Note: the PDK is modified. The flow below ran on ASAP7 with modified .lib files, in which the cells' delays, pin capacitances and power were randomly rescaled. The results are therefore not those of the original ASAP7. The other PDK files (.lef, .gds, wire RC) are unchanged.

<file path="config.mk">
export PLATFORM = asap7
export DESIGN_NAME = fwd_scoreboard
export DESIGN_NICKNAME = d
export VERILOG_FILES = /design/src/rtl/fwd_scoreboard_pkg.sv /design/src/rtl/fwd_slot.sv /design/src/rtl/fwd_scoreboard.sv
export SDC_FILE = /design/constraint.sdc
export NUM_CORES = 1
export LEC_CHECK = 0
export BC_NLDM_LIB_FILES = /design/modified/asap7sc7p5t_AO_RVT_FF_nldm_211120.lib /design/modified/asap7sc7p5t_INVBUF_RVT_FF_nldm_220122.lib /design/modified/asap7sc7p5t_OA_RVT_FF_nldm_211120.lib /design/modified/asap7sc7p5t_SIMPLE_RVT_FF_nldm_211120.lib /design/modified/asap7sc7p5t_SEQ_RVT_FF_nldm_220123.lib
export BUFFER_PORTS_ARGS = -buffer_cell BUFx2_ASAP7_75t_R
export CORE_MARGIN = 1
export CORE_UTILIZATION = 44
export CORNER = BC
export CTS_CLUSTER_SIZE = 16
export DETAILED_ROUTE_END_ITERATION = 8
export HOLD_SLACK_MARGIN = 3.0
export PLACE_DENSITY = 0.79
export SLEW_MARGIN = 20
export SYNTH_ARGS = -nofsm -noshare
export SYNTH_HDL_FRONTEND = slang
export SYNTH_SLANG_ARGS = --single-unit
</file>
<file path="constraint.sdc">
# times in ps, capacitances in fF
create_clock -name clk -period 420 [get_ports clk]
set_input_delay 63 -clock clk [delete_from_list [all_inputs] [get_ports clk]]
set_output_delay 63 -clock clk [all_outputs]
set_load 5 [all_outputs]
</file>
<file path="src/rtl/fwd_scoreboard_pkg.sv">
// fwd_scoreboard_pkg: shared constants for the forwarding scoreboard.
//   Tnew/Tuse constants (T0..T2), downstream slot indices (S_E, S_M, S_W)
//   and the default widths/sizes used by fwd_scoreboard and fwd_slot.
package fwd_scoreboard_pkg;

   localparam int unsigned DW_DEF      = 32;
   localparam int unsigned AW_DEF      = 5;
   localparam int unsigned TW_DEF      = 2;
   localparam int unsigned NUM_STG_DEF = 3;
   localparam int unsigned NUM_RD_DEF  = 4;

   // Tnew / Tuse values
   localparam int unsigned T0 = 0;
   localparam int unsigned T1 = 1;
   localparam int unsigned T2 = 2;

   // Slot index of each downstream stage
   localparam int unsigned S_E = 0;
   localparam int unsigned S_M = 1;
   localparam int unsigned S_W = 2;

endpackage

</file>
<file path="src/rtl/fwd_slot.sv">
// fwd_slot: one tracked pipeline slot {v, addr, tnew}.
//   clk, reset (async, active-low)
//   load            : 1 = capture in_*, 0 = take a bubble (v = 0)
//   in_v/in_addr/in_tnew : candidate content (issue or previous slot)
//   rd_addr         : all read-port addresses, packed NUM_RD*AW
//   v/addr/tnew     : registered slot state
//   match           : per read port, slot valid and address equal (reg 0 excluded)
//   DEC = 1 decrements the incoming tnew (saturating at 0) on capture.
module fwd_slot
   import fwd_scoreboard_pkg::*;
#(
   parameter int unsigned AW     = AW_DEF,
   parameter int unsigned TW     = TW_DEF,
   parameter int unsigned NUM_RD = NUM_RD_DEF,
   parameter bit          DEC    = 1'b0
)(
   input  logic                 clk,
   input  logic                 reset,
   input  logic                 load,
   input  logic                 in_v,
   input  logic [AW-1:0]        in_addr,
   input  logic [TW-1:0]        in_tnew,
   input  logic [NUM_RD*AW-1:0] rd_addr,
   output logic                 v,
   output logic [AW-1:0]        addr,
   output logic [TW-1:0]        tnew,
   output logic [NUM_RD-1:0]    match
);

   logic [TW-1:0] tnew_nxt;

   always_comb begin
      tnew_nxt = in_tnew;
      if (DEC && (in_tnew != TW'(T0)))
         tnew_nxt = in_tnew - TW'(1);
   end

   always_ff @(posedge clk or negedge reset) begin
      if (!reset) begin
         v    <= 1'b0;
         addr <= '0;
         tnew <= '0;
      end else begin
         v    <= load & in_v;
         addr <= in_addr;
         tnew <= tnew_nxt;
      end
   end

   always_comb begin
      match = '0;
      for (int unsigned p = 0; p < NUM_RD; p++) begin
         match[p] = v && (addr == rd_addr[p*AW +: AW]) && (rd_addr[p*AW +: AW] != '0);
      end
   end

endmodule

</file>
<file path="src/rtl/fwd_scoreboard.sv">
// fwd_scoreboard: in-flight destination tracker, D-stage stall and operand
// forwarding for NUM_RD read ports across NUM_STG downstream slots.
//   clk, reset (async, active-low)
//   iss_en/iss_wr/iss_addr/iss_tnew : instruction advancing D->E
//   stall_ext : external bubble request
//   stg_data  : result candidate per slot (slot 0 = E)
//   rd_addr/rd_stg/rd_tuse/rd_raw : per-port address, stage, Tuse, raw operand
//   rd_fwd    : resolved operand per port
//   rd_hit    : per port one-hot source slot, 0 = raw
//   stall     : freeze PC/D, bubble into E
//   stall_cnt : saturating count of stall cycles
module fwd_scoreboard
   import fwd_scoreboard_pkg::*;
#(
   parameter int unsigned DW      = DW_DEF,
   parameter int unsigned AW      = AW_DEF,
   parameter int unsigned TW      = TW_DEF,
   parameter int unsigned NUM_STG = NUM_STG_DEF,
   parameter int unsigned NUM_RD  = NUM_RD_DEF
)(
   input  logic                      clk,
   input  logic                      reset,
   input  logic                      iss_en,
   input  logic                      iss_wr,
   input  logic [AW-1:0]             iss_addr,
   input  logic [TW-1:0]             iss_tnew,
   input  logic                      stall_ext,
   input  logic [NUM_STG*DW-1:0]     stg_data,
   input  logic [NUM_RD*AW-1:0]      rd_addr,
   input  logic [NUM_RD*TW-1:0]      rd_stg,
   input  logic [NUM_RD*TW-1:0]      rd_tuse,
   input  logic [NUM_RD*DW-1:0]      rd_raw,
   output logic [NUM_RD*DW-1:0]      rd_fwd,
   output logic [NUM_RD*NUM_STG-1:0] rd_hit,
   output logic                      stall,
   output logic [15:0]               stall_cnt
);

   logic                slot_v     [NUM_STG];
   logic [AW-1:0]       slot_addr  [NUM_STG];
   logic [TW-1:0]       slot_tnew  [NUM_STG];
   logic [NUM_RD-1:0]   slot_match [NUM_STG];
   logic [NUM_RD-1:0]   port_stall;
   logic                issue;

   assign issue = iss_en & ~stall;

   for (genvar k = 0; k < NUM_STG; k++) begin : g_slot
      if (k == 0) begin : g_head
         fwd_slot #(.AW(AW), .TW(TW), .NUM_RD(NUM_RD), .DEC(1'b0)) u_slot (
            .clk     (clk),
            .reset   (reset),
            .load    (issue),
            .in_v    (iss_wr & (iss_addr != '0)),
            .in_addr (iss_addr),
            .in_tnew (iss_tnew),
            .rd_addr (rd_addr),
            .v       (slot_v[k]),
            .addr    (slot_addr[k]),
            .tnew    (slot_tnew[k]),
            .match   (slot_match[k])
         );
      end else begin : g_tail
         fwd_slot #(.AW(AW), .TW(TW), .NUM_RD(NUM_RD), .DEC(1'b1)) u_slot (
            .clk     (clk),
            .reset   (reset),
            .load    (1'b1),
            .in_v    (slot_v[k-1]),
            .in_addr (slot_addr[k-1]),
            .in_tnew (slot_tnew[k-1]),
            .rd_addr (rd_addr),
            .v       (slot_v[k]),
            .addr    (slot_addr[k]),
            .tnew    (slot_tnew[k]),
            .match   (slot_match[k])
         );
      end
   end

   for (genvar p = 0; p < NUM_RD; p++) begin : g_port
      logic [TW-1:0]      stg_p;
      logic [TW-1:0]      tuse_p;
      logic               taken;
      logic [TW-1:0]      sel_tnew;
      logic [DW-1:0]      fwd_p;
      logic [NUM_STG-1:0] hit_p;
      logic               stall_p;

      assign stg_p  = rd_stg[p*TW +: TW];
      assign tuse_p = rd_tuse[p*TW +: TW];

      // Youngest (lowest index) eligible match owns the port even when it is
      // not ready yet; older ready copies behind it are stale.
      always_comb begin
         taken    = 1'b0;
         sel_tnew = '0;
         fwd_p    = rd_raw[p*DW +: DW];
         hit_p    = '0;
         for (int unsigned k = 0; k < NUM_STG; k++) begin
            if (!taken && slot_match[k][p] && (k >= 32'(stg_p))) begin
               taken    = 1'b1;
               sel_tnew = slot_tnew[k];
               if (slot_tnew[k] == TW'(T0)) begin
                  fwd_p    = stg_data[k*DW +: DW];
                  hit_p[k] = 1'b1;
               end
            end
         end
         stall_p = taken && (stg_p == '0) && (sel_tnew > tuse_p);
      end

      assign rd_fwd[p*DW +: DW]           = fwd_p;
      assign rd_hit[p*NUM_STG +: NUM_STG] = hit_p;
      assign port_stall[p]                = stall_p;
   end

   assign stall = stall_ext | (|port_stall);

   always_ff @(posedge clk or negedge reset) begin
      if (!reset)
         stall_cnt <= '0;
      else if (stall && (stall_cnt != '1))
         stall_cnt <= stall_cnt + 16'd1;
   end

endmodule

</file>
<file path="asap7_excerpts/config.mk">
# Excerpt of asap7/config.mk
# The design's config.mk overrides what is set with ?=.
export DONT_USE_CELLS          = *x1p*_ASAP7* *xp*_ASAP7*
export DONT_USE_CELLS          += SDF* ICG*
export MIN_ROUTING_LAYER       ?= M2
export MIN_CLK_ROUTING_LAYER   ?= M4
export MAX_ROUTING_LAYER       ?= M7
</file>
<file path="asap7_excerpts/tech.lef">
# Excerpt of asap7/lef/asap7_tech_1x_201209.lef
LAYER M1
  TYPE ROUTING ;
  DIRECTION VERTICAL ;
  PITCH 0.036 ;
  WIDTH 0.018 ;
END M1
LAYER M2
  TYPE ROUTING ;
  DIRECTION HORIZONTAL ;
  WIDTH 0.018 ;
  PITCH 0.045 0.036 ;
END M2
LAYER M3
  TYPE ROUTING ;
  DIRECTION VERTICAL ;
  PITCH 0.036 ;
  WIDTH 0.018 ;
END M3
LAYER M4
  TYPE ROUTING ;
  DIRECTION HORIZONTAL ;
  PITCH 0.048 ;
  WIDTH 0.024 ;
END M4
LAYER M5
  TYPE ROUTING ;
  DIRECTION VERTICAL ;
  PITCH 0.048 ;
  WIDTH 0.024 ;
END M5
LAYER M6
  TYPE ROUTING ;
  DIRECTION HORIZONTAL ;
  PITCH 0.064 ;
  WIDTH 0.032 ;
END M6
LAYER M7
  TYPE ROUTING ;
  DIRECTION VERTICAL ;
  PITCH 0.064 ;
  WIDTH 0.032 ;
  TYPE ROUTING ;
  DIRECTION VERTICAL ;
END M7
# Excerpt of asap7/lef/asap7sc7p5t_28_R_1x_220121a.lef
SITE asap7sc7p5t
  CLASS CORE ;
  SIZE 0.054 BY 0.270 ;
END asap7sc7p5t
</file>
<file path="asap7_excerpts/setRC.tcl">
# Excerpt of asap7/setRC.tcl
# Resistance in kohm and capacitance in fF, per um of wire. Final timing uses extracted values instead.
set_layer_rc -layer M2 -resistance 4.62311E-02 -capacitance 1.84542E-01
set_layer_rc -layer M3 -resistance 3.63251E-02 -capacitance 1.53955E-01
set_layer_rc -layer M4 -resistance 2.03083E-02 -capacitance 1.89434E-01
set_layer_rc -layer M5 -resistance 1.93005E-02 -capacitance 1.71593E-01
set_layer_rc -layer M6 -resistance 1.18619E-02 -capacitance 1.76146E-01
set_layer_rc -layer M7 -resistance 1.25311E-02 -capacitance 1.47030E-01
set_wire_rc -signal -resistance 3.23151E-02 -capacitance 1.73323E-01
set_wire_rc -clock -resistance 5.13971E-02 -capacitance 1.44549E-01
</file>
<file path="asap7_excerpts/modified/cells.lib">
/* Modified .lib (not the original ASAP7 values) */
/* An excerpt, not the whole library; the values are the modified ones that the flow read. Cells:
   for some kinds of gate, the type with the most total area after synthesis (run 1). Some cells of
   the worst setup path after synthesis (run 1) are included. Delay tables are given for some arcs
   of that path, cut to the rows and columns near its slews and loads. Where several tables fit an
   arc's edges, the slowest sets its delay; tables that set no delay on this path are left out.
   Further tables are examples, with their first few index points only. All files have the units and
   conditions of the first. Other cells, attributes and tables are omitted. */
/* /design/modified/asap7sc7p5t_AO_RVT_FF_nldm_211120.lib (modified) */
library (asap7sc7p5t_AO_RVT_FF_nldm_211120) {
  delay_model : table_lookup;
  capacitive_load_unit (1,ff);
  leakage_power_unit : "1pW";
  time_unit : "1ps";
  voltage_unit : "1V";
  nom_voltage : 0.77;
  lu_table_template (delay_template_7x7_x1) {
    variable_1 : input_net_transition;
    variable_2 : total_output_net_capacitance;
  }
  power_lut_template (power_template_7x7_x1) {
    variable_1 : input_transition_time;
    variable_2 : total_output_net_capacitance;
  }
  cell (AO21x1_ASAP7_75t_R) {
    area : 0.08748;
    leakage_power () {
      value : 68.0725;
    }
    pin (Y) {
      direction : output;
      function : "(A1 * A2) + (B)";
      timing () {
        related_pin : "A1";
        timing_sense : positive_unate;
        timing_type : combinational;
        cell_rise (delay_template_7x7_x1) {
          index_1 ("5, 10");
          index_2 ("0.72, 1.44");
          values ( \
            "13.7822, 16.3247", \
            "14.7635, 17.3102" \
          );
        }
      }
      internal_power () {
        related_pin : "B";
        when : "(!A1 * !A2)";
        rise_power (power_template_7x7_x1) {
          index_1 ("5, 10");
          index_2 ("0.72, 1.44, 2.88");
          values ( \
            "0.171897, 0.179984, 0.186997", \
            "0.163643, 0.170298, 0.177556" \
          );
        }
      }
    }
    pin (A1) {
      direction : input;
      capacitance : 0.78741;
      rise_capacitance : 0.78741;
      fall_capacitance : 0.776728;
    }
    pin (A2) {
      direction : input;
      capacitance : 0.8054;
      rise_capacitance : 0.8054;
      fall_capacitance : 0.805181;
    }
    pin (B) {
      direction : input;
      capacitance : 0.805768;
      rise_capacitance : 0.796059;
      fall_capacitance : 0.805768;
    }
  }
}
/* /design/modified/asap7sc7p5t_INVBUF_RVT_FF_nldm_220122.lib (modified) */
library (asap7sc7p5t_INVBUF_RVT_FF_nldm_211120) {
  lu_table_template (delay_template_7x7_x1) {
    variable_1 : input_net_transition;
    variable_2 : total_output_net_capacitance;
  }
  cell (BUFx2_ASAP7_75t_R) {
    area : 0.0729;
    leakage_power () {
      value : 52.1872;
    }
    pin (Y) {
      direction : output;
      function : "A";
      timing () {
        related_pin : "A";
        timing_sense : positive_unate;
        timing_type : combinational;
        cell_rise (delay_template_7x7_x1) {
          index_1 ("5, 10");
          index_2 ("1.44, 2.88");
          values ( \
            "11.678, 13.7827", \
            "13.0813, 15.1805" \
          );
        }
      }
    }
    pin (A) {
      direction : input;
      capacitance : 0.565501;
      rise_capacitance : 0.565501;
      fall_capacitance : 0.565172;
    }
  }
  cell (INVx1_ASAP7_75t_R) {
    area : 0.04374;
    leakage_power () {
      value : 21.5267;
    }
    pin (Y) {
      direction : output;
      function : "!A";
    }
    pin (A) {
      direction : input;
      capacitance : 0.888831;
      rise_capacitance : 0.888781;
      fall_capacitance : 0.888831;
    }
  }
  cell (INVx5_ASAP7_75t_R) {
    area : 0.10206;
    pin (Y) {
      direction : output;
      function : "!A";
      timing () {
        related_pin : "A";
        timing_sense : negative_unate;
        timing_type : combinational;
        cell_rise (delay_template_7x7_x1) {
          index_1 ("5, 10, 20, 40");
          index_2 ("2.88, 5.76, 11.52");
          values ( \
            "5.26965, 7.06377, 10.6201", \
            "6.72368, 8.94187, 12.4983", \
            "8.7727, 11.7243, 16.2369", \
            "11.6109, 15.5018, 21.6201" \
          );
        }
      }
    }
    pin (A) {
      direction : input;
      capacitance : 4.19695;
      rise_capacitance : 4.19695;
      fall_capacitance : 4.18877;
    }
  }
}
/* /design/modified/asap7sc7p5t_OA_RVT_FF_nldm_211120.lib (modified) */
library (asap7sc7p5t_OA_RVT_FF_nldm_211120) {
  lu_table_template (delay_template_7x7_x1) {
    variable_1 : input_net_transition;
    variable_2 : total_output_net_capacitance;
  }
  power_lut_template (power_template_7x7_x1) {
    variable_1 : input_transition_time;
    variable_2 : total_output_net_capacitance;
  }
  cell (OA211x2_ASAP7_75t_R) {
    area : 0.11664;
    leakage_power () {
      value : 102.179;
    }
    pin (Y) {
      direction : output;
      function : "(A1 * B * C) + (A2 * B * C)";
      timing () {
        related_pin : "B";
        timing_sense : positive_unate;
        timing_type : combinational;
        when : "(A1 * A2 * C)";
        cell_fall (delay_template_7x7_x1) {
          index_1 ("10, 20");
          index_2 ("1.44, 2.88");
          values ( \
            "28.2407, 31.2313", \
            "31.4935, 34.4884" \
          );
        }
      }
      internal_power () {
        related_pin : "C";
        when : "(!A1 * A2 * B)";
        rise_power (power_template_7x7_x1) {
          index_1 ("5, 10, 20");
          index_2 ("1.44, 2.88");
          values ( \
            "0.367644, 0.377255", \
            "0.364235, 0.37352", \
            "0.360003, 0.367848" \
          );
        }
      }
    }
    pin (A1) {
      direction : input;
      capacitance : 0.546578;
      rise_capacitance : 0.542005;
      fall_capacitance : 0.546578;
    }
    pin (A2) {
      direction : input;
      capacitance : 0.576123;
      rise_capacitance : 0.575768;
      fall_capacitance : 0.576123;
    }
    pin (B) {
      direction : input;
      capacitance : 0.441387;
      rise_capacitance : 0.441387;
      fall_capacitance : 0.434594;
    }
    pin (C) {
      direction : input;
      capacitance : 0.451734;
      rise_capacitance : 0.451734;
      fall_capacitance : 0.443533;
    }
  }
}
/* /design/modified/asap7sc7p5t_SIMPLE_RVT_FF_nldm_211120.lib (modified) */
library (asap7sc7p5t_SIMPLE_RVT_FF_nldm_250407) {
  lu_table_template (delay_template_7x7) {
    variable_1 : input_net_transition;
    variable_2 : total_output_net_capacitance;
  }
  cell (AND2x2_ASAP7_75t_R) {
    area : 0.08748;
    cell_leakage_power : 94.1312;
    leakage_power () {
      value : 94.1312;
    }
    pin (Y) {
      direction : output;
      function : "(A * B)";
    }
    pin (A) {
      direction : input;
      capacitance : 0.774772;
      rise_capacitance : 0.774772;
      fall_capacitance : 0.759303;
    }
    pin (B) {
      direction : input;
      capacitance : 0.790505;
      rise_capacitance : 0.78931;
      fall_capacitance : 0.790505;
    }
  }
  cell (AND2x4_ASAP7_75t_R) {
    area : 0.1458;
    pin (Y) {
      direction : output;
      function : "(A * B)";
      timing () {
        related_pin : "A";
        timing_sense : positive_unate;
        timing_type : combinational;
        cell_fall (delay_template_7x7) {
          index_1 ("10, 20, 40");
          index_2 ("2.88, 5.76, 11.52, 23.04");
          values ( \
            "21.0809, 24.0266, 29.0677, 38.2811", \
            "25.4413, 28.3846, 33.4308, 42.6405", \
            "32.1883, 35.2664, 40.4176, 49.7107" \
          );
        }
      }
    }
    pin (A) {
      direction : input;
      capacitance : 1.54576;
      rise_capacitance : 1.54576;
      fall_capacitance : 1.51478;
    }
    pin (B) {
      direction : input;
      capacitance : 1.4896;
      rise_capacitance : 1.48696;
      fall_capacitance : 1.4896;
    }
  }
  cell (AND3x2_ASAP7_75t_R) {
    area : 0.10206;
    pin (Y) {
      direction : output;
      function : "(A * B * C)";
      timing () {
        related_pin : "A";
        timing_sense : positive_unate;
        timing_type : combinational;
        cell_fall (delay_template_7x7) {
          index_1 ("20, 40");
          index_2 ("2.88, 5.76, 11.52");
          values ( \
            "24.7657, 29.6547, 38.7345", \
            "30.2788, 35.3199, 44.5109" \
          );
        }
      }
    }
    pin (A) {
      direction : input;
      capacitance : 0.896153;
      rise_capacitance : 0.894973;
      fall_capacitance : 0.896153;
    }
    pin (B) {
      direction : input;
      capacitance : 0.838899;
      rise_capacitance : 0.838899;
      fall_capacitance : 0.82385;
    }
    pin (C) {
      direction : input;
      capacitance : 0.88436;
      rise_capacitance : 0.88436;
      fall_capacitance : 0.868136;
    }
  }
  cell (AND4x2_ASAP7_75t_R) {
    area : 0.11664;
    pin (Y) {
      direction : output;
      function : "(A * B * C * D)";
      timing () {
        related_pin : "B";
        timing_sense : positive_unate;
        timing_type : combinational;
        cell_fall (delay_template_7x7) {
          index_1 ("10, 20");
          index_2 ("5.76, 11.52");
          values ( \
            "26.6681, 35.7377", \
            "30.8172, 39.895" \
          );
        }
      }
    }
    pin (A) {
      direction : input;
      capacitance : 0.899882;
      rise_capacitance : 0.898402;
      fall_capacitance : 0.899882;
    }
    pin (B) {
      direction : input;
      capacitance : 0.84069;
      rise_capacitance : 0.84069;
      fall_capacitance : 0.825721;
    }
    pin (C) {
      direction : input;
      capacitance : 0.837573;
      rise_capacitance : 0.837573;
      fall_capacitance : 0.822119;
    }
    pin (D) {
      direction : input;
      capacitance : 0.861864;
      rise_capacitance : 0.861864;
      fall_capacitance : 0.845113;
    }
  }
  cell (MAJx2_ASAP7_75t_R) {
    area : 0.13122;
    cell_leakage_power : 148.269;
    leakage_power () {
      value : 148.269;
    }
    pin (Y) {
      direction : output;
      function : "(A * B) + (A * C) + (B * C)";
      timing () {
        related_pin : "A";
        timing_sense : positive_unate;
        timing_type : combinational;
        cell_rise (delay_template_7x7) {
          index_1 ("5, 10");
          index_2 ("1.44, 2.88");
          values ( \
            "24.7838, 28.6182", \
            "26.9378, 30.7662" \
          );
        }
      }
    }
    pin (A) {
      direction : input;
      capacitance : 0.613883;
      rise_capacitance : 0.613883;
      fall_capacitance : 0.613598;
    }
    pin (B) {
      direction : input;
      capacitance : 1.16315;
      rise_capacitance : 1.15287;
      fall_capacitance : 1.16315;
    }
    pin (C) {
      direction : input;
      capacitance : 1.00167;
      rise_capacitance : 0.999294;
      fall_capacitance : 1.00167;
    }
  }
  cell (NAND2x1_ASAP7_75t_R) {
    area : 0.08748;
    cell_leakage_power : 73.753;
    leakage_power () {
      value : 73.753;
    }
    pin (Y) {
      direction : output;
      function : "(!A) + (!B)";
      timing () {
        related_pin : "A";
        timing_sense : negative_unate;
        timing_type : combinational;
        cell_rise (delay_template_7x7) {
          index_1 ("5, 10");
          index_2 ("0.72, 1.44, 2.88");
          values ( \
            "8.60798, 10.8305, 15.1507", \
            "10.4273, 12.6631, 17.0127" \
          );
        }
      }
    }
    pin (A) {
      direction : input;
      capacitance : 1.45662;
      rise_capacitance : 1.45662;
      fall_capacitance : 1.41117;
    }
    pin (B) {
      direction : input;
      capacitance : 1.45874;
      rise_capacitance : 1.45657;
      fall_capacitance : 1.45874;
    }
  }
  cell (NOR2x1_ASAP7_75t_R) {
    area : 0.08748;
    cell_leakage_power : 45.8729;
    leakage_power () {
      value : 45.8729;
    }
    pin (Y) {
      direction : output;
      function : "(!A * !B)";
      timing () {
        related_pin : "A";
        timing_sense : negative_unate;
        timing_type : combinational;
        cell_rise (delay_template_7x7) {
          index_1 ("5, 10");
          index_2 ("0.72, 1.44");
          values ( \
            "8.9924, 11.496", \
            "10.6076, 13.1912" \
          );
        }
      }
    }
    pin (A) {
      direction : input;
      capacitance : 1.18749;
      rise_capacitance : 1.1475;
      fall_capacitance : 1.18749;
    }
    pin (B) {
      direction : input;
      capacitance : 1.20357;
      rise_capacitance : 1.20357;
      fall_capacitance : 1.20143;
    }
  }
  cell (OR2x2_ASAP7_75t_R) {
    area : 0.08748;
    cell_leakage_power : 72.6233;
    leakage_power () {
      value : 72.6233;
    }
    pin (Y) {
      direction : output;
      function : "(A) + (B)";
    }
    pin (A) {
      direction : input;
      capacitance : 0.643013;
      rise_capacitance : 0.628892;
      fall_capacitance : 0.643013;
    }
    pin (B) {
      direction : input;
      capacitance : 0.640687;
      rise_capacitance : 0.640687;
      fall_capacitance : 0.640048;
    }
  }
  cell (OR4x1_ASAP7_75t_R) {
    area : 0.10206;
    pin (Y) {
      direction : output;
      function : "(A) + (B) + (C) + (D)";
      timing () {
        related_pin : "B";
        timing_sense : positive_unate;
        timing_type : combinational;
        cell_fall (delay_template_7x7) {
          index_1 ("10, 20");
          index_2 ("0.72, 1.44, 2.88");
          values ( \
            "35.5476, 39.6883, 46.4577", \
            "38.6297, 42.7601, 49.5327" \
          );
        }
      }
    }
    pin (A) {
      direction : input;
      capacitance : 0.735762;
      rise_capacitance : 0.735762;
      fall_capacitance : 0.734026;
    }
    pin (B) {
      direction : input;
      capacitance : 0.687282;
      rise_capacitance : 0.674401;
      fall_capacitance : 0.687282;
    }
    pin (C) {
      direction : input;
      capacitance : 0.685814;
      rise_capacitance : 0.671626;
      fall_capacitance : 0.685814;
    }
    pin (D) {
      direction : input;
      capacitance : 0.706096;
      rise_capacitance : 0.69067;
      fall_capacitance : 0.706096;
    }
  }
  cell (OR5x1_ASAP7_75t_R) {
    area : 0.11664;
    pin (Y) {
      direction : output;
      function : "(A) + (B) + (C) + (D) + (E)";
      timing () {
        related_pin : "E";
        timing_sense : positive_unate;
        timing_type : combinational;
        cell_fall (delay_template_7x7) {
          index_1 ("5, 10, 20");
          index_2 ("0.72, 1.44, 2.88");
          values ( \
            "45.372, 49.9441, 57.3624", \
            "46.5752, 51.136, 58.57", \
            "48.6696, 53.2339, 60.6576" \
          );
        }
      }
    }
    pin (A) {
      direction : input;
      capacitance : 0.635421;
      rise_capacitance : 0.635421;
      fall_capacitance : 0.633288;
    }
    pin (B) {
      direction : input;
      capacitance : 0.585175;
      rise_capacitance : 0.572414;
      fall_capacitance : 0.585175;
    }
    pin (C) {
      direction : input;
      capacitance : 0.582931;
      rise_capacitance : 0.56955;
      fall_capacitance : 0.582931;
    }
    pin (D) {
      direction : input;
      capacitance : 0.583386;
      rise_capacitance : 0.568966;
      fall_capacitance : 0.583386;
    }
    pin (E) {
      direction : input;
      capacitance : 0.629047;
      rise_capacitance : 0.613708;
      fall_capacitance : 0.629047;
    }
  }
  cell (TIEHIx1_ASAP7_75t_R) {
    area : 0.04374;
    cell_leakage_power : 0.596744;
    leakage_power () {
      value : 0.596744;
    }
    pin (H) {
      direction : output;
      function : "1";
    }
  }
  cell (XOR2x2_ASAP7_75t_R) {
    area : 0.16038;
    cell_leakage_power : 137.216;
    leakage_power () {
      value : 137.216;
    }
    pin (Y) {
      direction : output;
      function : "(A * !B) + (!A * B)";
      timing () {
        related_pin : "A";
        timing_sense : non_unate;
        timing_type : combinational;
        cell_rise (delay_template_7x7) {
          index_1 ("5, 10");
          index_2 ("1.44, 2.88");
          values ( \
            "26.5221, 29.4904", \
            "28.2068, 31.1799" \
          );
        }
      }
    }
    pin (A) {
      direction : input;
      capacitance : 0.936076;
      rise_capacitance : 0.863596;
      fall_capacitance : 0.936076;
    }
    pin (B) {
      direction : input;
      capacitance : 1.01684;
      rise_capacitance : 1.01684;
      fall_capacitance : 1.01069;
    }
  }
}
/* /design/modified/asap7sc7p5t_SEQ_RVT_FF_nldm_220123.lib (modified) */
library (asap7sc7p5t_SEQ_RVT_FF_nldm_220123) {
  lu_table_template (delay_template_7x7) {
    variable_1 : input_net_transition;
    variable_2 : total_output_net_capacitance;
  }
  power_lut_template (passive_power_template_7x1) {
    variable_1 : input_transition_time;
  }
  cell (DFFASRHQNx1_ASAP7_75t_R) {
    area : 0.37908;
    leakage_power () {
      value : 190.671;
    }
    pin (QN) {
      direction : output;
      function : "IQN";
      timing () {
        related_pin : "CLK";
        timing_sense : non_unate;
        timing_type : rising_edge;
        cell_rise (delay_template_7x7) {
          index_1 ("5, 10");
          index_2 ("0.72, 1.44");
          values ( \
            "30.294, 33.1902", \
            "31.5364, 34.4408" \
          );
        }
      }
    }
    pin (CLK) {
      direction : input;
      capacitance : 0.669192;
      rise_capacitance : 0.669192;
      fall_capacitance : 0.668934;
      internal_power () {
        when : "(!D * !RESETN * !SETN * !QN)";
        rise_power (passive_power_template_7x1) {
          index_1 ("5, 10, 20");
          values ( \
            "0.35457, 0.34944, 0.34447" \
          );
        }
      }
    }
    pin (D) {
      direction : input;
      capacitance : 0.829161;
      rise_capacitance : 0.829161;
      fall_capacitance : 0.82528;
    }
    pin (RESETN) {
      direction : input;
      capacitance : 1.06787;
      rise_capacitance : 1.06787;
      fall_capacitance : 1.0644;
    }
    pin (SETN) {
      direction : input;
      capacitance : 1.54873;
      rise_capacitance : 1.54561;
      fall_capacitance : 1.54873;
    }
    ff (IQN,IQNN) {
      clear : "!SETN";
      clocked_on : "CLK";
      next_state : "!D";
      preset : "!RESETN";
    }
  }
}
</file>
The following results are with the modified .lib, not the original.
# Use of the excerpt's cells after synthesis (run 1)
# synth_cell_usage
cell_type	n	area_um2
AO21x1	273	23.882
DFFASRHQNx1	40	15.163
OA211x2	130	15.163
OR2x2	140	12.247
AND2x2	108	9.448
XOR2x2	52	8.340
BUFx2	87	6.342
INVx1	50	2.187
NAND2x1	24	2.100
OR4x1	10	1.021
NOR2x1	11	0.962
OR5x1	7	0.816
AND2x4	2	0.292
MAJx2	2	0.262
AND4x2	2	0.233
AND3x2	2	0.204
INVx5	1	0.102
TIEHIx1	1	0.044
types not in the excerpt (27)	147	16.680
total	1089	115.488

# Worst setup path after synthesis (run 1), arc by arc
# Ideal clock, no wire load.
# synth_launch
kind	input -> output
port_arrival_ps	63.0
# synth_path_arcs
cell_type	pins	edges	input_transition_ps	fanout	load_cap_fF	cell_delay_ps
OR5x1	E -> Y	fall -> fall	0.0	3	2.69	55.2
AND3x2	A -> Y	fall -> fall	31.2	3	3.75	29.3
AND2x4	A -> Y	fall -> fall	16.6	5	4.86	26.0
OR4x1	B -> Y	fall -> fall	12.7	1	0.43	34.7
OA211x2	B -> Y	fall -> fall	12.1	2	1.43	28.9
OR5x1	E -> Y	fall -> fall	11.7	1	0.83	47.6
AND4x2	B -> Y	fall -> fall	17.2	8	7.48	32.3
AND2x4	A -> Y	fall -> fall	27.9	3	6.25	31.5
INVx5	A -> Y	fall -> rise	15.4	5	11.27	14.3
# synth_capture
arrival_time_ps	363.0
t_required_ps	357.0
slack_ps	-6.0

The following results are with the modified .lib, not the original.
==> results of run 1 <==
-- power groups by stage --
stage	combinational, mW	sequential (mW)	clock, mW
finish	0.562	0.184	0.100
global route	0.574	0.185	0.104
CTS	0.543	0.184	0.101
detailed placement	0.533	0.188	0
global placement	0.529	0.188	0
floorplan	0.352	0.184	0
-- stage by stage --
| stage | instances | hold slack (ps) | utilization |
|---|---|---|---|
| 2_1_floorplan | 1128 | 36.54 | - |
| 3_3_place_gp | 1661 | 38.05 | 0.5961 |
| 3_5_place_dp | 1661 | 38.45 | 0.5961 |
| 4_1_cts | 1690 | 21.35 | 0.6120 |
| 5_1_grt | 1716 | 19.75 | 0.6391 |
| 6_report | 1716 | 21.48 | 0.6391 |
-- timing repair --
item,4_1_cts,5_1_grt
setup buffers,20,22
pin swaps,26,56
setup endpoints to repair,97,129
cloned,2,7
gates resized for setup,57,127
-- per-layer routing --
metal	global-route usage	wire (µm)	share of wire	vias up
M1	-	-	-	4857
M3	0.3222	2270	0.46	1601
M2	0.3438	1386	0.28	6982
M7	0	0	0	-
M4	0.06003	901	0.18	338
M5	0.05723	328	0.067	2
M6	0	0	0	0
-- area by class of cell --
class	instances	area share
Multi-Input combinational cell	904	0.5670
Timing Repair Buffer	556	0.2907
Sequential cell	40	0.09224
Tap cell	118	0.02093
Inverter	51	0.01446
Tie cell	40	0.01064
Clock buffer	5	0.003104
Clock inverter	2	0.0008869
-- state kept, by name, summed over array words and instances (netlist names) --
name	cells
g_slot.g_head.u_slot.v	1
g_slot.g_tail.u_slot.v	2
g_slot.g_head.u_slot.tnew	2
stall_cnt	16
g_slot.g_head.u_slot.addr	5
g_slot.g_tail.u_slot.addr	10
g_slot.g_tail.u_slot.tnew	4
-- worst max-delay path, delay by kind of cell, from the launching register on --
kind,cells,cell delay (ps)
XOR/XNOR,1,35
AO/OA/AOI/OAI,2,46
AND/OR/NAND/NOR,3,90
buffers and inverters,8,106
flip-flops,1,44
-- how the worst max path moves through the flow --
stage | slack, ps | start | end | depth (start not counted)
floorplan | 1 | rd_addr[6] | stall | 10
global placement | -12 | rd_addr[1] | stall | 11
detailed placement | -16 | rd_addr[1] | stall | 11
CTS | -12 | rd_addr[0] | stall | 11
global route | -21 | g_slot[1].g_tail.u_slot.addr[2] | rd_fwd[62] | 14
finish | -24 | g_slot[1].g_tail.u_slot.addr[2] | rd_fwd[60] | 14
-- placed cells by master (no fill, tap or decap), types with 3 or more instances in the layout --
cell and n:
AND5x1 5, BUFx4f 3, AND5x2 3, AO21x1 273, BUFx6f 36, DFFASRHQNx1 40, AND3x2 3, OA211x2 130
BUFx2 346, AND4x2 4, AOI22x1 5, AOI21x1 9, AOI211x1 6, XNOR2x1 5, AND4x1 12, BUFx3 156
NAND2x1 22, BUFx12f 5, AND2x4 26, OR3x2 3, INVx2 4, OR5x1 7, AND3x1 51, TIEHIx1 40
OR4x1 10, INVx1 46, NOR2x1 11, OR2x2 140, XNOR2x2 4, BUFx10 9, OR3x1 15, AND2x2 84
XOR2x2 52, BUFx4 5
-- cell families (layout without fill, tap and decap cells) --
group	Yosys count	count (layout)	synth area share
AO/OA/AOI/OAI	436	436	0.3790
AND/OR/NAND/NOR	405	405	0.3214
buffers and inverters	144	614	0.08029
XOR/XNOR	61	61	0.08534
flip-flops	40	40	0.1313
adder cells (fa/ha/maj)	2	2	0.002272
other	1	40	0.0003787
==> impl_results.md, run 1 <==
* Status: complete, but fails checks
* Failing checks: setup timing
* Sink Count at 40
* Hold-fix buffers, CTS at 0
* Total track usage at 0.1605
* Vias per cell at 8.030
* Die H at 18.20 µm
* WL per Instance at 2.847 µm
* Top cell type's share of synthesized area at 0.2068
* Antenna Cells at 0
* Critical path's slowest cell: DFFASRHQNx1
* DRC at 0
* Hpwl dp at 3648 µm
* Pre-antenna DRT Iters at 4
* Clock slew at reported path FFs at 21 ps
* Unique masters post-synth at 45
* Clk buf depth at 2
* Final TNS setup at -686.5 ps
* Syn Inst Count at 1089
* HP Start: iss_addr[3]
* Clock Skew at 4.319 ps
* Hold EP: g_slot[0].g_head.u_slot.addr[3]
* RSZ-0062 raised after global routing: yes
* I/O Buffers at 428
* Synth warn at 1
* Crit path cell chain: XOR2x2 > AND5x1 > AND4x1 > INVx1 > BUFx3 > BUFx3 > BUFx3 > BUFx3 > BUFx6f > NOR3x1 > BUFx10 > OA211x2 > AO21x1 > BUFx3
* Sw Ratio at 0.3893
* CTS Buf Count at 5
* Initial DRC Count at 275
* Clock Latency Late Sink at 41 ps
* CTS H-tree lvls at 2
* Syn Area/Cell at 0.1060 µm²
* Cell row count at 59
* Min-Delay Path Class: in -> reg
* Most frequent cells after synthesis: 273 x AO21x1, 140 x OR2x2, 130 x OA211x2
* Multi-input logic area at 93.21 µm²
* Core Area at 257.2 µm²
* Final setup viols at 74
* DIE WIDTH at 18.20 µm
* Reg2Reg Capture Point: stall_cnt[5]
* Sequential share of power at 0.217
* Final nets at 1870
* Dominant synthesized flop cell: DFFASRHQNx1
* Comb pwr share at 0.664
* Layout area overhead at 42.34%
* Flop2flop setup slack at 16 ps
* Reg area at 15.16 µm²
* Overflow left after global routing at 0
* Power Dens Cells at 5148 mW/mm²
* Die area at 331.3 µm²
* Sw power at 0.3294 mW
* Cell accounting for the most synthesized area: AO21x1
* Largest net degree at the start of global routing at 41
* Initial Util at 0.4490
* CP Capture Type: primary output
* CTS root buf: BUFx4
* Max Slew Vio Count at 0
* CTS tree: done
* VDD IR max at 3630 µV
* Pre-CTS setup slack at -16.00 ps
* Routed WL at 4886 µm
* Most frequent cell after synthesis: AO21x1
* FILL cells at 1421
* Setup crit start kind: register
* Path depth of the worst reg2reg path at 9
* CP peak stage delay at 44 ps
* Post-synthesis cell area at 115.5 µm²
* WHS Path Cells at 1
* Setup ws final at -23.65 ps
* Worst-Margin Slew at 164.9 ps
* Setup CP Type: reg -> out
* Fmax at 2254 MHz
* Share of flip-flops with an asynchronous set or reset at 1.000
* WP data required at 357 ps
* Worst slew margin at 0.4848
* Synth area leaders: AO21x1 21%, DFFASRHQNx1 13%, OA211x2 13%
* Final hold violation count at 0
* Crit-path max FO at 32
* Minimum clock period at 443.6 ps
* Max-Cap Viols at 0
* #FFs+latches synth at 40
* Seq/Total Area, Yosys at 0.1313
* Antenna-violating nets left at 0
* Power Total at 0.8462 mW
* Period utilization at 1.056
* Worst r2r src: stall_cnt[2]
* Pleak at 94.04 nW
* Number of global-route vias before repair at 11901
* Via Count at 13780
* Fraction of layout cells with a size suffix above 1 at 0.6452
* Top Ports at 429
* DP Area at 153.3 µm²
* Cell mode on critical path: BUFx3
* Clk pwr share at 0.119
* Global-route wire length before repair at 6646 µm
* Final instance area at 164.4 µm²
* Final GP Congestion at 0.6336
* Worst path arrival time at 381 ps
* Cell internal pwr at 0.5167 mW
Power figures use the tool's default switching activity.
==> run 2: changes to the inputs <==
- CORE_MARGIN: 1 -> 1.5
- clock period: 420 -> 392 ps (I/O delays scaled with it)
The following results are with the modified .lib, not the original.
==> run 2 against run 1 <==
  * Die area up 11%
  * Largest cell class unchanged
  * Global-route usage down 0.21 points
  * Cell count up 2.9%
  * Register-to-register slack worse by 9 ps
  * Routed wire length up 6.5%
  * Sequential cell count unchanged
  * Sequential share of layout area down 0.28 points
  * Clock skew down 0.27 ps
  * Sequential power up 5%
  * Cell area up 3.2%
  * The run still ends with setup timing unresolved
  * Core utilization up 2.0 points
  * Non-clock buffer count up 47
==> impl_results.md, run 2 (synthesis gave the netlist of run 1 again) <==
* Minimum clock period at 426.5 ps
* Global-route wire length before repair at 7261 µm (+9.3%)
* Fmax at 2344 MHz
* Top Registers: stall_cnt (16), g_slot.g_tail.u_slot.addr (10), g_slot.g_head.u_slot.addr (5)
* Cell mode on critical path: BUFx6f
* Number of global-route vias before repair at 12334 (+3.6%)
* Final nets at 1918 (+2.6%)
* CTS root buf: BUFx4
* CTS tree: done
* Fin cells at 1765 (+2.9%)
* WL per Instance at 2.948 µm (+3.6%)
* CTS Buf Count at 5 (unchanged)
* Biggest register: stall_cnt
* DRC at 0 (unchanged)
* Crit path cell chain: BUFx6f > BUFx6f > XOR2x2 > AND4x2 > NAND2x2 > OR3x1 > BUFx10 > OR2x2 > OA211x2 > AO21x1 > BUFx3
* Power Dens Cells at 5745 mW/mm² (+12%)
* Hpwl dp at 3931 µm (+7.8%)
* Pre-antenna DRT Iters at 4 (unchanged)
* Clock slew at reported path FFs at 22 ps (about the same)
* CP Capture Type: primary output
* Die area at 368.7 µm² (+11%)
* Total track usage at 0.1583 (-0.002125)
* Crit-path max FO at 33 (+3.1%)
* Largest net degree at the start of global routing at 41 (unchanged)
* Status: complete, but fails checks
* Antenna Cells at 0 (unchanged)
* Post-layout util at 0.6593 (+0.02018)
* Setup crit start kind: register
* Initial Util at 0.4490 (unchanged)
* Critical path's slowest cell: DFFASRHQNx1
* Commonest non-fill, non-tap cells in the layout: 317 x BUFx2, 243 x AO21x1, 213 x BUFx3
* Failing checks: setup timing
* Via Count at 13907 (+0.92%)
* Core Area at 257.2 µm² (unchanged)
* CP peak stage delay at 44 ps (about the same)
* CTS H-tree lvls at 2 (unchanged)
* Die H at 19.20 µm (+5.5%)
* I/O Buffers at 428 (unchanged)
* Antenna-violating nets left at 0 (unchanged)
* Worst slew margin at 0.4890 (+0.004206)
* Max Slew Vio Count at 0 (unchanged)
* Min-Delay Path Class: in -> reg
* Routed WL at 5204 µm (+6.5%)
* Final setup viols at 129 (+74%)
* VDD IR max at 3067 µV (-16%)
* Worst path arrival time at 368 ps (-13 ps)
* Fraction of layout cells with a size suffix above 1 at 0.6770 (+0.03181)
* Cells after DPL at 1717 (+3.4%)
* Setup CP Type: reg -> out
* Clock Latency Late Sink at 42 ps (about the same)
* Hold-fix buffers, CTS at 0 (unchanged)
* WP data required at 333 ps (-24 ps)
* Commonest non-fill, non-tap cell in the layout: BUFx2
* Max-Cap Viols at 0 (unchanged)
* Cell row count at 59 (unchanged)
* Final hold violation count at 0 (unchanged)
* Vias per cell at 7.879 (-1.9%)
* Period utilization at 1.088
* Number of flip-flops in the largest register at 16 (unchanged)
* Final GP Congestion at 0.6248 (-1.4%)
* Layout area overhead at 46.84%
* Top Ports at 429 (unchanged)
* Power Total at 0.9743 mW (+15%)
* DIE WIDTH at 19.20 µm (+5.5%)
* Overflow left after global routing at 0 (unchanged)
* Worst-Margin Slew at 163.5 ps (-1.346 ps)
* Initial DRC Count at 277 (+0.73%)
* Setup ws final at -34.54 ps (-10.89 ps)
* Pleak at 95.68 nW (+1.7%)
* Clk buf depth at 2 (unchanged)
* Clock Skew at 4.050 ps (-0.2691 ps)
* RSZ-0062 raised after global routing: yes
* Sink Count at 40 (unchanged)
[run 2: cell types whose count changed in the layout (fill, tap and decap cells not counted), sizes merged]
cell / delta
BUF: +48
AND5: +1
[run 2: repair_timing]
item / 4_1_cts / 5_1_grt
setup buffers: 23 / 2
endpoints found under the setup margin: 130 / 132
gates cloned: 15 / 1
resized for setup: 202 / 14
pin swaps: 43 / 55
[run 2: cell type report]
cell class              instances  area [µm²]
multi-input cells             905       92.80
fillers                      1418       87.63
repair buffers                603       52.77
flip-flops and latches         40       15.16
well taps                     118       3.441
inverters                      51       2.508
tie cells                      40       1.750
clock buffers                   6      0.9477
clock inverters                 2      0.2041
[run 2: path summary, 6_finish.rpt]
kind                                                        end  cells after the start                             from  slack [ps]
worst max-delay path                                rd_fwd[118]                     11  g_slot[1].g_tail.u_slot.addr[1]         -35
worst min-delay path            g_slot[0].g_head.u_slot.tnew[1]                      1                      iss_tnew[1]          16
worst max register to register                     stall_cnt[5]                      9                     stall_cnt[0]           8
worst min register to register                    stall_cnt[11]                      1                    stall_cnt[11]          39
max in group asynchronous                          stall_cnt[9]                      1                            reset         309
min in group asynchronous       g_slot[1].g_tail.u_slot.addr[3]                      1                            reset          49
[run 2: routing by layer]
metal	wire, µm	GRT usage	part of all wire	vias to the layer above
M2	1551	0.3320	0.30	7155
M4	951	0.06510	0.18	267
M3	2341	0.3156	0.45	1522
M1	-	-	-	4959
M6	1	0.0003338	0.00019	2
M5	354	0.06101	0.068	2
M7	3	0.001078	0.00058	-
[run 2: worst max-delay path, delay by kind of cell, from the launching register on]
| kind | cells | cell delay (ps) |
|---|---|---|
| AND/OR/NAND/NOR | 4 | 123 |
| buffers and inverters | 4 | 68 |
| AO/OA/AOI/OAI | 2 | 49 |
| flip-flops | 1 | 44 |
| XOR/XNOR | 1 | 27 |
[run 2: where the power goes]
group,switching [mW],internal [mW],leakage [nW],total (mW)
registers,0.0266,0.167,4.71,0.194
clock network,0.0753,0.0826,0.610,0.158
logic,0.259,0.363,90.4,0.622
total,0.361,0.613,95.7,0.974
[run 2: through the flow]
step                      worst slack (ps)  area, µm²  setup TNS (ps)  hold WS (ps)
after floorplan                     -15.11      117.9          -41.00         36.54
after global placement              -23.69      159.2           -1403         38.66
after detailed placement            -24.69      159.2           -1608         38.84
after CTS                           -26.81      168.6           -1938         15.54
after global routing                -38.80      169.6           -3611         14.70
final                               -34.54      169.6           -2823         15.79
